File: src/rtl/vec_pkg.sv
// Shared definitions for the vector element sequencer: default widths and FSM state encoding.
package vec_pkg;

  localparam int VEC_AW   = 16;
  localparam int VEC_DW   = 16;
  localparam int VEC_LENW = 8;

  typedef enum logic [2:0] {
    IDLE = 3'd0,
    RD_A = 3'd1,
    RD_B = 3'd2,
    EXEC = 3'd3,
    WR_D = 3'd4,
    DONE = 3'd5
  } state_t;

endpackage

File: src/rtl/vec_ptr_ctr.sv
// Loadable address pointer: loads a base address, then advances by a step (wraps modulo 2^AW).
module vec_ptr_ctr
  import vec_pkg::*;
#(
  parameter int AW = VEC_AW
) (
  input  logic          clk,
  input  logic          reset,
  input  logic          load,
  input  logic          inc,
  input  logic [AW-1:0] base,
  input  logic [AW-1:0] step,
  output logic [AW-1:0] ptr
);

  always_ff @(posedge clk) begin
    if (reset) begin
      ptr <= '0;
    end else if (load) begin
      ptr <= base;
    end else if (inc) begin
      ptr <= ptr + step;
    end
  end

endmodule

File: src/rtl/vec_elem_sequencer.sv
// Memory-to-memory vector element sequencer: D[i] = ALU(A[i], B[i]) at 4 cycles per element.
// Optional feature macro VSEQ_STRIDE_EN: element step taken from the stride port instead of 1.
module vec_elem_sequencer
  import vec_pkg::*;
#(
  parameter int AW   = VEC_AW,
  parameter int DW   = VEC_DW,
  parameter int LENW = VEC_LENW
) (
  input  logic            clk,
  input  logic            reset,
  input  logic            start,
  input  logic [AW-1:0]   base_a,
  input  logic [AW-1:0]   base_b,
  input  logic [AW-1:0]   base_d,
  input  logic [LENW-1:0] vlen,
  input  logic [AW-1:0]   stride,
  input  logic [DW-1:0]   mem_rdata,
  input  logic [DW-1:0]   alu_result,
  output logic [AW-1:0]   mem_addr,
  output logic            mem_we,
  output logic [DW-1:0]   mem_wdata,
  output logic [DW-1:0]   op_a,
  output logic [DW-1:0]   op_b,
  output logic            addr_sel,
  output logic            busy,
  output logic            done
);

  state_t          state, state_nx;
  logic [LENW-1:0] cnt, vlen_q;
  logic [AW-1:0]   step;
  logic [AW-1:0]   ptr_a, ptr_b, ptr_d;
  logic            accept, adv, last;

  assign accept = (state == IDLE) && start && (vlen != '0);
  assign adv    = (state == WR_D);
  assign last   = (cnt == vlen_q - LENW'(1));

`ifdef VSEQ_STRIDE_EN
  logic [AW-1:0] stride_q;

  always_ff @(posedge clk) begin
    if (reset) begin
      stride_q <= '0;
    end else if (accept) begin
      stride_q <= stride;
    end
  end

  assign step = stride_q;
`else
  logic stride_unused;

  assign stride_unused = ^stride;
  assign step          = AW'(1);
`endif

  vec_ptr_ctr #(.AW(AW)) u_ptr_a (
    .clk(clk), .reset(reset), .load(accept), .inc(adv), .base(base_a), .step(step), .ptr(ptr_a)
  );
  vec_ptr_ctr #(.AW(AW)) u_ptr_b (
    .clk(clk), .reset(reset), .load(accept), .inc(adv), .base(base_b), .step(step), .ptr(ptr_b)
  );
  vec_ptr_ctr #(.AW(AW)) u_ptr_d (
    .clk(clk), .reset(reset), .load(accept), .inc(adv), .base(base_d), .step(step), .ptr(ptr_d)
  );

  always_ff @(posedge clk) begin
    if (reset) begin
      state <= IDLE;
    end else begin
      state <= state_nx;
    end
  end

  // Read data arrives one cycle after its address, so A lands during RD_B and B during EXEC.
  always_comb begin
    state_nx  = state;
    mem_addr  = '0;
    mem_we    = 1'b0;
    mem_wdata = '0;
    addr_sel  = 1'b0;
    busy      = 1'b0;
    done      = 1'b0;
    case (state)
      IDLE: begin
        if (start) begin
          state_nx = (vlen != '0) ? RD_A : DONE;
        end
      end
      RD_A: begin
        mem_addr = ptr_a;
        busy     = 1'b1;
        state_nx = RD_B;
      end
      RD_B: begin
        mem_addr = ptr_b;
        busy     = 1'b1;
        state_nx = EXEC;
      end
      EXEC: begin
        mem_addr = ptr_b;
        busy     = 1'b1;
        state_nx = WR_D;
      end
      WR_D: begin
        mem_addr  = ptr_d;
        addr_sel  = 1'b1;
        mem_we    = 1'b1;
        mem_wdata = alu_result;
        busy      = 1'b1;
        state_nx  = last ? DONE : RD_A;
      end
      DONE: begin
        done     = 1'b1;
        state_nx = IDLE;
      end
      default: state_nx = IDLE;
    endcase
  end

  always_ff @(posedge clk) begin
    if (reset) begin
      cnt    <= '0;
      vlen_q <= '0;
      op_a   <= '0;
      op_b   <= '0;
    end else begin
      if (accept) begin
        vlen_q <= vlen;
        cnt    <= '0;
      end else if (adv && !last) begin
        cnt <= cnt + LENW'(1);
      end
      if (state == RD_B) begin
        op_a <= mem_rdata;
      end
      if (state == EXEC) begin
        op_b <= mem_rdata;
      end
    end
  end

endmodule

File: config.mk
export PLATFORM = ihp-sg13g2
export DESIGN_NAME = vec_elem_sequencer
export DESIGN_NICKNAME = d
export VERILOG_FILES = /design/src/rtl/vec_pkg.sv /design/src/rtl/vec_ptr_ctr.sv /design/src/rtl/vec_elem_sequencer.sv
export SDC_FILE = /design/constraint.sdc
export NUM_CORES = 1
export LEC_CHECK = 0
export BUFFER_PORTS_ARGS = -buffer_cell sg13g2_buf_2
export CORE_ASPECT_RATIO = 0.9
export CORE_MARGIN = 18
export CORE_UTILIZATION = 54
export DETAILED_ROUTE_END_ITERATION = 6
export PLACE_DENSITY_LB_ADDON = 0.12
export SYNTH_ARGS = -nofsm -noshare
export SYNTH_HDL_FRONTEND = slang
export SYNTH_SLANG_ARGS = --single-unit
File: constraint.sdc
create_clock -name clk -period 1.8 [get_ports clk]
set_input_delay 0.36 -clock clk [delete_from_list [all_inputs] [get_ports clk]]
set_output_delay 0.36 -clock clk [all_outputs]
set_load 0.01 [all_outputs]
==> impl_metrics.tcl, run 1 <==
set metrics [dict create \
    vias 5983 \
    pwr-share-comb_pct 10.0 \
    ys_seq_area_share_pct 45.50 \
    required_ns 1.44 \
    synthCells 727 \
    clock_skew_ns 0.01251 \
    worst_slew_pin_slew_ns 0.3982 \
    portBuffers 158 \
    ant_nets 0 \
    multi_input_area_sq_um 5115 \
    drv_cap 0 \
    gp_congestion 0.6000 \
    p_leak_nw 438.6 \
    crit_family "buffers and inverters" \
    fin_crit_ns 1.671 \
    dr.first_iter.drc_count 403 \
    routed-wl-metal4_um 746 \
    cts-root-buf "buf_8" \
    totalWireLength_um 25130 \
    switching_power_w 0.001145 \
    min_period_over_period_pct 92.83 \
    die_height_um 169.3 \
    metal2_length_um 13780 \
    drv_fanout 1 \
    seqCellArea_sq_um 4852 \
    r2r_slack_ns 0.14 \
    diodes 0 \
    grt_max_degree 17 \
    outcome "finished, violations left" \
    cp.arrival_ns 1.31 \
    start_util_pct 54.51 \
    r2r-end "state[2]" \
    regToRegStartpoint "vlen_q[2]" \
    clkSinkCount 99 \
    drive_gt1_share_pct 19.26 \
    synth_xor_area_share_pct 1.225 \
    critPathKind "reg -> out" \
    grt_usage_pct 10.85 \
    synth_comb_area_leader "simple AND/OR/NAND/NOR gates" \
    hold_viol 0 \
    cp.depth 5 \
    rows 35 \
    p_seq_share_pct 55.1 \
    io_pins 175 \
    path_buf_inv 2 \
    area_delta_synth_final_pct 28.08 \
    startpoint "state[0]" \
    whs_ns 0.2341 \
    cts_buffers 17 \
    synth_area_per_cell_sq_um 14.66 \
    finalMaxSlewViolations 0 \
    antenna_found_initial 0 \
    clock_latency_ns 0.30 \
    coreArea_sq_um 19560 \
    syn_area_sq_um 10660 \
    synth_flop_cell "dfrbpq_1" \
    grt_pass1_vias 5944 \
    ys_ff_latch 99 \
    dieArea_sq_um 31170 \
    synth_compound_area_share_pct 18.27 \
    viasPerCell 5.820 \
    synth_warnings 1 \
    critPathCapture "mem_addr[13]" \
    remaining_drc_errors 0 \
    cts_tree "built" \
    wl_per_cell_um 24.45 \
    place_ws_ns 0.08660 \
    critPathLaunchType "flop" \
    path_cells "nor2b_2 -> buf_4 -> a22oi_1 -> o21ai_1 -> buf_2" \
    firstDrtPassIters 5 \
    cts.clk_slew.worst_paths_ns 0.03 \
    cpMaxStageDelayCell "dfrbpq_1" \
    grt.overflow.total 0 \
    yosys.area_share.simple_pct 25.68 \
    switching_share_pct 19.44 \
    grt_pass1_wl_um 39280 \
    taps 0 \
    ir_drop_v 0.009522 \
    clock_path_buffers 2 \
    p_per_area_nw_per_um2 431.3 \
    utilization_pct 69.81 \
    clkPwrFrac_pct 34.9 \
    path_max_fanout 7 \
    fin_nets 1124 \
    violations "max-fanout violations" \
    synth_cell_types 32 \
    fmax_mhz 598.4 \
    htree_levels 4 \
    min-delay-start "base_a[12]" \
    synthMuxAreaShare_pct 2.723 \
    wl_metal3_um 10600 \
    fin_ws_ns 0.1290 \
    r2r_cells 7 \
    cts_hold_buf 0 \
    intPower_w 0.004745 \
    slowest_delay_ns 0.26 \
    setup_violations 0 \
    max-slew-margin-rel_pct 84.12 \
    fillers 995 \
    endpoint_kind "output pin" \
    hold_class "in -> reg" \
    dp_hpwl_um 20010 \
    die_w_um 184.1 \
]
## sequential cells by signal, indices dropped and copies added, names as in the netlist
name,flops
state,3
cnt,8
op_b,16
op_a,16
u_ptr_b.ptr,16
u_ptr_d.ptr,16
u_ptr_a.ptr,16
vlen_q,8
## metal layers
metal   part of all wire [%]  vias to the layer above  GRT usage, %
Metal1                     -                     3091             -
Metal2                    55                     2721         28.54
Metal3                    42                      169         16.16
Metal4                   3.0                        2        0.1301
Metal5                 0.032                        -             0
## synthesized netlist by cell type, drive strengths merged, types with 15 or more instances
library cell	n	area, sq um
a21oi	106	961.6
mux2	16	290.3
nand3	30	272.2
nor3	18	163.3
inv	23	127.0
nor2	59	431.8
nand2	128	932.6
dfrbpq	99	4850
a22oi	33	358.0
and2	31	281.2
buf	61	569.7
o21ai	36	326.6
nor4	15	206.8
## final cells by class
class	instances	share of cell area (%)
flip-flops and latches	99	35.53
tie cells	99	5.262
inverters	23	0.9567
multi-input cells	543	37.46
clock inverters	13	0.5182
repair buffers	234	14.79
clock buffers	17	5.488
## cell families after synthesis
| logic type | Yosys count |
|---|---|
| buffers and inverters | 84 |
| DFF | 99 |
| other | 1 |
| xor gates and xnor gates | 9 |
| muxes | 16 |
| AOI/OAI and AO/OA | 197 |
| and+or+nand+nor | 321 |
## power by group through the flow
stage	combinational [W]	sequential [W]	clock, W
final	0.000587	0.00325	0.00206
after global routing	0.000652	0.00326	0.00218
after CTS	0.000575	0.00324	0.00209
after detailed placement	0.000568	0.00327	0
after global placement	0.000548	0.00326	0
after floorplan	0.000363	0.00324	0
## worst register-to-register path, stage by stage (launching register included)
cell	delay, ns
dfrbpq_1	0.23
nor4_2	0.24
nand3_1	0.15
a21o_1	0.13
a221oi_1	0.27
buf_2	0.19
nand3_1	0.12
a221oi_1	0.17
## cells in the final DEF, fill, tap and decap left out, drive strengths merged, types with 30 or more instances in the layout
master and n:
buf 251, nand2 128, a21oi 106, tiehi 99, dfrbpq 99, nor2 59
o21ai 36, inv 36, a22oi 33, and2 31, nand3 30
## timing repair
action | in CTS | in global routing
setup endpoints to repair | 23 | 25
endpoints found under the hold margin | 0 | 0
gates resized for setup | 5 | 7
setup buffers | 1 | 3
pin swaps | 1 | 0
## metrics by stage
step	total power (W)	cell area, sq um	instances	TNS (ns)
after floorplan	0.003605	11370	825	0
after global placement	0.003812	12780	994	0
after detailed placement	0.003838	12780	994	0
after CTS	0.005905	13610	1025	0
after global routing	0.006089	13660	1028	-0.005458
final	0.005890	13660	1028	0
## how the worst min path moves through the flow
stage               cells after the start  slack (ns)         endpoint
floorplan                               2        0.29  u_ptr_a.ptr[15]
global placement                        2        0.29         op_b[15]
detailed placement                      2        0.29         op_b[14]
CTS                                     3        0.22         op_a[13]
global route                            3        0.20         op_a[13]
finish                                  3        0.23  u_ptr_a.ptr[12]
Power figures use the tool's default switching activity.
==> run 2, diff against run 1 <==
Settings changed: BUFFER_PORTS_ARGS -buffer_cell sg13g2_buf_2 to not set, CORE_UTILIZATION 54 to 55, DONT_BUFFER_PORTS set to 1.
==> impl_metrics.tcl, run 2 (synthesis results as in run 1) <==
set metrics [dict create \
    wl_per_cell_um 28.02 \
    regToRegStartpoint "vlen_q[2]" \
    remaining_drc_errors 0 \
    metal2_length_um 12660 \
    path_buf_inv 1 \
    coreArea_sq_um 18820 \
    clock_latency_ns 0.30 \
    grt_pass1_wl_um 37240 \
    die_height_um 168.1 \
    outcome "finished, violations left" \
    p_seq_share_pct 56.7 \
    rows 34 \
    cts.clk_slew.worst_paths_ns 0.03 \
    fillers 976 \
    ant_nets 0 \
    cts_buffers 17 \
    p_leak_nw 473.2 \
    fin_nets 947 \
    switching_power_w 0.001080 \
    slowest_delay_ns 0.29 \
    clock_path_buffers 2 \
    holdPathEnd "vlen_q[2]" \
    drv_fanout 1 \
    gp_congestion 0.6161 \
    r2r_cells 7 \
    vias 5447 \
    dieArea_sq_um 30720 \
    min_period_over_period_pct 93.66 \
    grt.overflow.total 0 \
    fin_ws_ns 0.1142 \
    pwr-share-comb_pct 7.6 \
    dr.first_iter.drc_count 293 \
    routed-wl-metal4_um 804 \
    cts_hold_buf 0 \
    final_cell_mix "nand2_1 (126), a21oi_1 (106), dfrbpq_1 (99), tiehi (99), nor2_1 (58)" \
    rsz0062_at_grt "no" \
    totalWireLength_um 23850 \
    place_ws_ns 0.1543 \
    cpMaxStageDelayCell "a221oi_1" \
    taps 0 \
    die_w_um 182.8 \
    r2r_slack_ns 0.11 \
    htree_levels 4 \
    drive_gt1_share_pct 4.113 \
    setup_violations 0 \
    endpoint_kind "flop" \
    violations "max-fanout violations" \
    p_per_area_nw_per_um2 475.2 \
    firstDrtPassIters 5 \
    cts-root-buf "buf_8" \
    area_delta_synth_final_pct 13.34 \
    grt_usage_pct 10.49 \
    grt_pass1_vias 5411 \
    total_power_w 0.005743 \
    r2r-end "state[2]" \
    cts_tree "built" \
    required_ns 1.95 \
    io_pins 175 \
    hold_class "in -> reg" \
    portBuffers 0 \
    diodes 0 \
    clkSinkCount 99 \
    fmax_mhz 593.2 \
    ir_drop_v 0.005324 \
    switching_share_pct 18.80 \
    max-slew-margin-rel_pct 83.76 \
    final_common_cell "nand2_1" \
    hold_depth 1 \
    drv_cap 0 \
    dp_hpwl_um 18520 \
    cp.arrival_ns 1.84 \
    intPower_w 0.004663 \
    tns_ns 0 \
    antenna_found_initial 0 \
    finalMaxSlewViolations 0 \
    grt_max_degree 94 \
    hold_viol 0 \
    crit_family "compound AO/OA/AOI/OAI gates" \
    path_cells "nor4_2 -> nand3_1 -> a21o_1 -> a221oi_1 -> buf_1 -> nand3_1 -> a221oi_1" \
    critPathLaunchType "flop" \
    path_max_fanout 7 \
    start_util_pct 56.66 \
    viasPerCell 6.401 \
    worst_slew_pin_slew_ns 0.4072 \
    clkPwrFrac_pct 35.7 \
    fin_crit_ns 1.686 \
    clock_skew_ns 0.007751 \
    min-delay-start "reset" \
    critPathKind "reg -> reg" \
    wl_metal3_um 10370 \
]
[run 2: how the worst max path moves through the flow]
stage	from	endpoint	slack (ns)	cells after the start
finish	vlen_q[2]	state[2]	0.11	7
global route	vlen_q[2]	state[2]	0.004	7
CTS	state[0]	mem_addr[8]	0.01	7
detailed placement	vlen_q[2]	state[2]	0.15	7
global placement	vlen[2]	u_ptr_a.ptr[4]	0.21	8
floorplan	state[0]	mem_wdata[10]	0.40	9
[run 2: metrics by stage]
stage | util, % | std cells | hold WS, ns | cell area (sq um)
2_1_floorplan | - | 825 | 0.2922 | 11370
3_5_place_dp | 59.75 | 820 | 0.3122 | 11240
4_1_cts | 64.13 | 850 | 0.1318 | 12070
5_1_grt | 64.22 | 851 | 0.1209 | 12080
3_3_place_gp | 59.75 | 820 | 0.3067 | 11240
6_report | 64.22 | 851 | 0.1165 | 12080
[run 2: power by group through the flow]
stage               registers, W  logic (W)  clock network (W)
floorplan                0.00324   0.000363                  0
global placement         0.00328   0.000408                  0
detailed placement       0.00328   0.000425                  0
CTS                      0.00326   0.000429            0.00207
global route             0.00327   0.000497            0.00217
finish                   0.00326   0.000438            0.00205
[run 2: what timing repair did]
item / 4_1_cts / 5_1_grt
pin swaps: 0 / 3
setup buffers: 0 / 1
setup endpoints to repair: 3 / 24
gates resized for setup: 1 / 4
[run 2: per-layer routing]
metal / global-route usage, % / share of wire, % / up-vias
Metal1: - / - / 2739
Metal2: 27.41 / 53 / 2566
Metal3: 15.82 / 43 / 140
Metal4: 0.1026 / 3.4 / 2
Metal5: 0 / 0.025 / -
[run 2: final cells by class]
class	count	area (sq um)	area share [%]
clock buffers	17	749.3	6.201
multi-input cells	543	5115	42.33
tie cells	99	718.5	5.946
clock inverters	13	70.76	0.5856
repair buffers	57	450.0	3.724
flip-flops and latches	99	4850	40.14
inverters	23	130.6	1.081
==> run 3, diff against run 2 <==
Settings changed: CORE_MARGIN 18 to 20, PLACE_DENSITY_LB_ADDON 0.12 to 0.2.
==> impl_metrics.tcl, run 3 (synthesis results as in run 1) <==
set metrics [dict create \
    outcome "finished, violations left" \
    violations "max-fanout violations" \
    regToRegStartpoint "vlen_q[2]" \
    p_per_area_nw_per_um2 472.8 \
    ir_drop_v 0.008999 \
    slowest_delay_ns 0.24 \
    area_delta_synth_final_pct 13.67 \
    fin_nets 950 \
    max-slew-margin-rel_pct 85.76 \
    final_cell_mix "nand2_1 (126), a21oi_1 (106), dfrbpq_1 (99), tiehi (99), nor2_1 (58)" \
    tns_ns 0 \
    totalWireLength_um 23860 \
    grt_pass1_wl_um 36530 \
    min-delay-start "reset" \
    remaining_drc_errors 0 \
    min_period_over_period_pct 93.36 \
    required_ns 1.44 \
    die_height_um 172.1 \
    drv_cap 0 \
    firstDrtPassIters 5 \
    fillers 963 \
    path_buf_inv 2 \
    grt_pass1_vias 5234 \
    path_max_fanout 8 \
    htree_levels 4 \
    clock_path_buffers 2 \
    vias 5416 \
    drv_fanout 1 \
    fin_crit_ns 1.681 \
    finalMaxSlewViolations 0 \
    io_pins 175 \
    crit_family "buffers and inverters" \
    die_w_um 186.8 \
    coreArea_sq_um 18820 \
    place_ws_ns 0.07641 \
    endpoint_kind "output pin" \
    viasPerCell 6.342 \
    hold_viol 0 \
    clock_latency_ns 0.29 \
    startpoint "state[1]" \
    dp_hpwl_um 18830 \
    taps 0 \
    critPathMostFrequentCell "buf_1" \
    dieArea_sq_um 32140 \
    clkSinkCount 99 \
    diodes 0 \
    dr.first_iter.drc_count 376 \
    worst_slew_pin_slew_ns 0.3570 \
    path_cells "buf_1 -> nor2b_2 -> buf_1 -> a22oi_1 -> o21ai_1" \
    critPathKind "reg -> out" \
    p_leak_nw 474.1 \
    metal2_length_um 12560 \
    fmax_mhz 595.0 \
    grt_usage_pct 9.983 \
    drive_gt1_share_pct 4.333 \
    cts_buffers 17 \
    critPathLaunchType "flop" \
    wl_per_cell_um 27.94 \
    fin_ws_ns 0.1195 \
    start_util_pct 56.66 \
    cp.arrival_ns 1.32 \
    antenna_found_initial 0 \
    grt.overflow.total 0 \
    cts-root-buf "buf_8" \
    cpMaxStageDelayCell "dfrbpq_1" \
    gp_congestion 0.6281 \
    hold_class "in -> reg" \
    grt_max_degree 94 \
    cts.clk_slew.worst_paths_ns 0.03 \
    rsz0062_at_grt "no" \
    portBuffers 0 \
    ant_nets 0 \
    cts_tree "built" \
    rows 34 \
    routed-wl-metal4_um 997 \
    wl_metal3_um 10310 \
    setup_violations 0 \
    final_common_cell "nand2_1" \
    clock_skew_ns 0.004005 \
    r2r_slack_ns 0.12 \
]
-- run 3: cell types whose count changed in the layout (fill, tap and decap cells not counted), sizes merged --
cell / change
buf: +3
-- run 3: final timing paths --
| kind | cells past startpoint | to |
|---|---|---|
| worst max-delay path | 5 | mem_addr[11] |
| worst max register to register | 7 | cnt[0] |
| worst min-delay path | 1 | u_ptr_b.ptr[0] |
| worst min register to register | 2 | op_a[6] |
-- run 3: metrics by stage --
stage               instance area, sq um  cells  util [%]  total power [W]  hold slack, ns
finish                             12120    854     64.41         0.005730          0.1335
global placement                   11260    822     59.85         0.003686          0.3147
global route                       12120    854     64.41         0.005905          0.1445
detailed placement                 11260    822     59.85         0.003709          0.3196
CTS                                12090    853     64.26         0.005755          0.1444
floorplan                          11370    825         -         0.003605          0.2922
-- run 3: power breakdown --
part	internal, W	total (W)	switching (W)
logic	0.000160	0.000437	0.000277
registers	0.00315	0.00326	0.000105
clock network	0.00135	0.00203	0.000683
total	0.00466	0.00573	0.00107
-- run 3: metal layers --
metal	share of wire (%)	GRT usage (%)	vias up
Metal5	0	0	-
Metal4	4.2	0.2128	0
Metal3	43	14.89	194
Metal1	-	-	2742
Metal2	53	26.14	2480
-- run 3: final cells by class --
cell class                      count  area, sq um  area share (%)
Inverter                           23        130.6           1.078
Clock buffer                       17        749.3           6.184
Sequential cell                    99         4850           40.02
Timing Repair Buffer               60        473.6           3.908
Tie cell                           99        718.5           5.929
Clock inverter                     13        70.76          0.5839
Multi-Input combinational cell    543         5126           42.30
-- run 3: worst register-to-register path, stage delays in order, from the launching register on --
cell,delay (ns)
dfrbpq_1,0.23
nor4_2,0.25
nand3_1,0.15
a21o_1,0.13
a221oi_1,0.33
buf_1,0.20
a21oi_1,0.11
mux2_1,0.17
-- run 3: repair_timing --
| action | 4_1_cts | 5_1_grt |
|---|---|---|
| resized for setup | 1 | 4 |
| setup buffers | 1 | 1 |
| endpoints found under the hold margin | 0 | 0 |
| pin swaps | 1 | 1 |
| hold buffers | 0 | 0 |
| setup endpoints to repair | 11 | 20 |
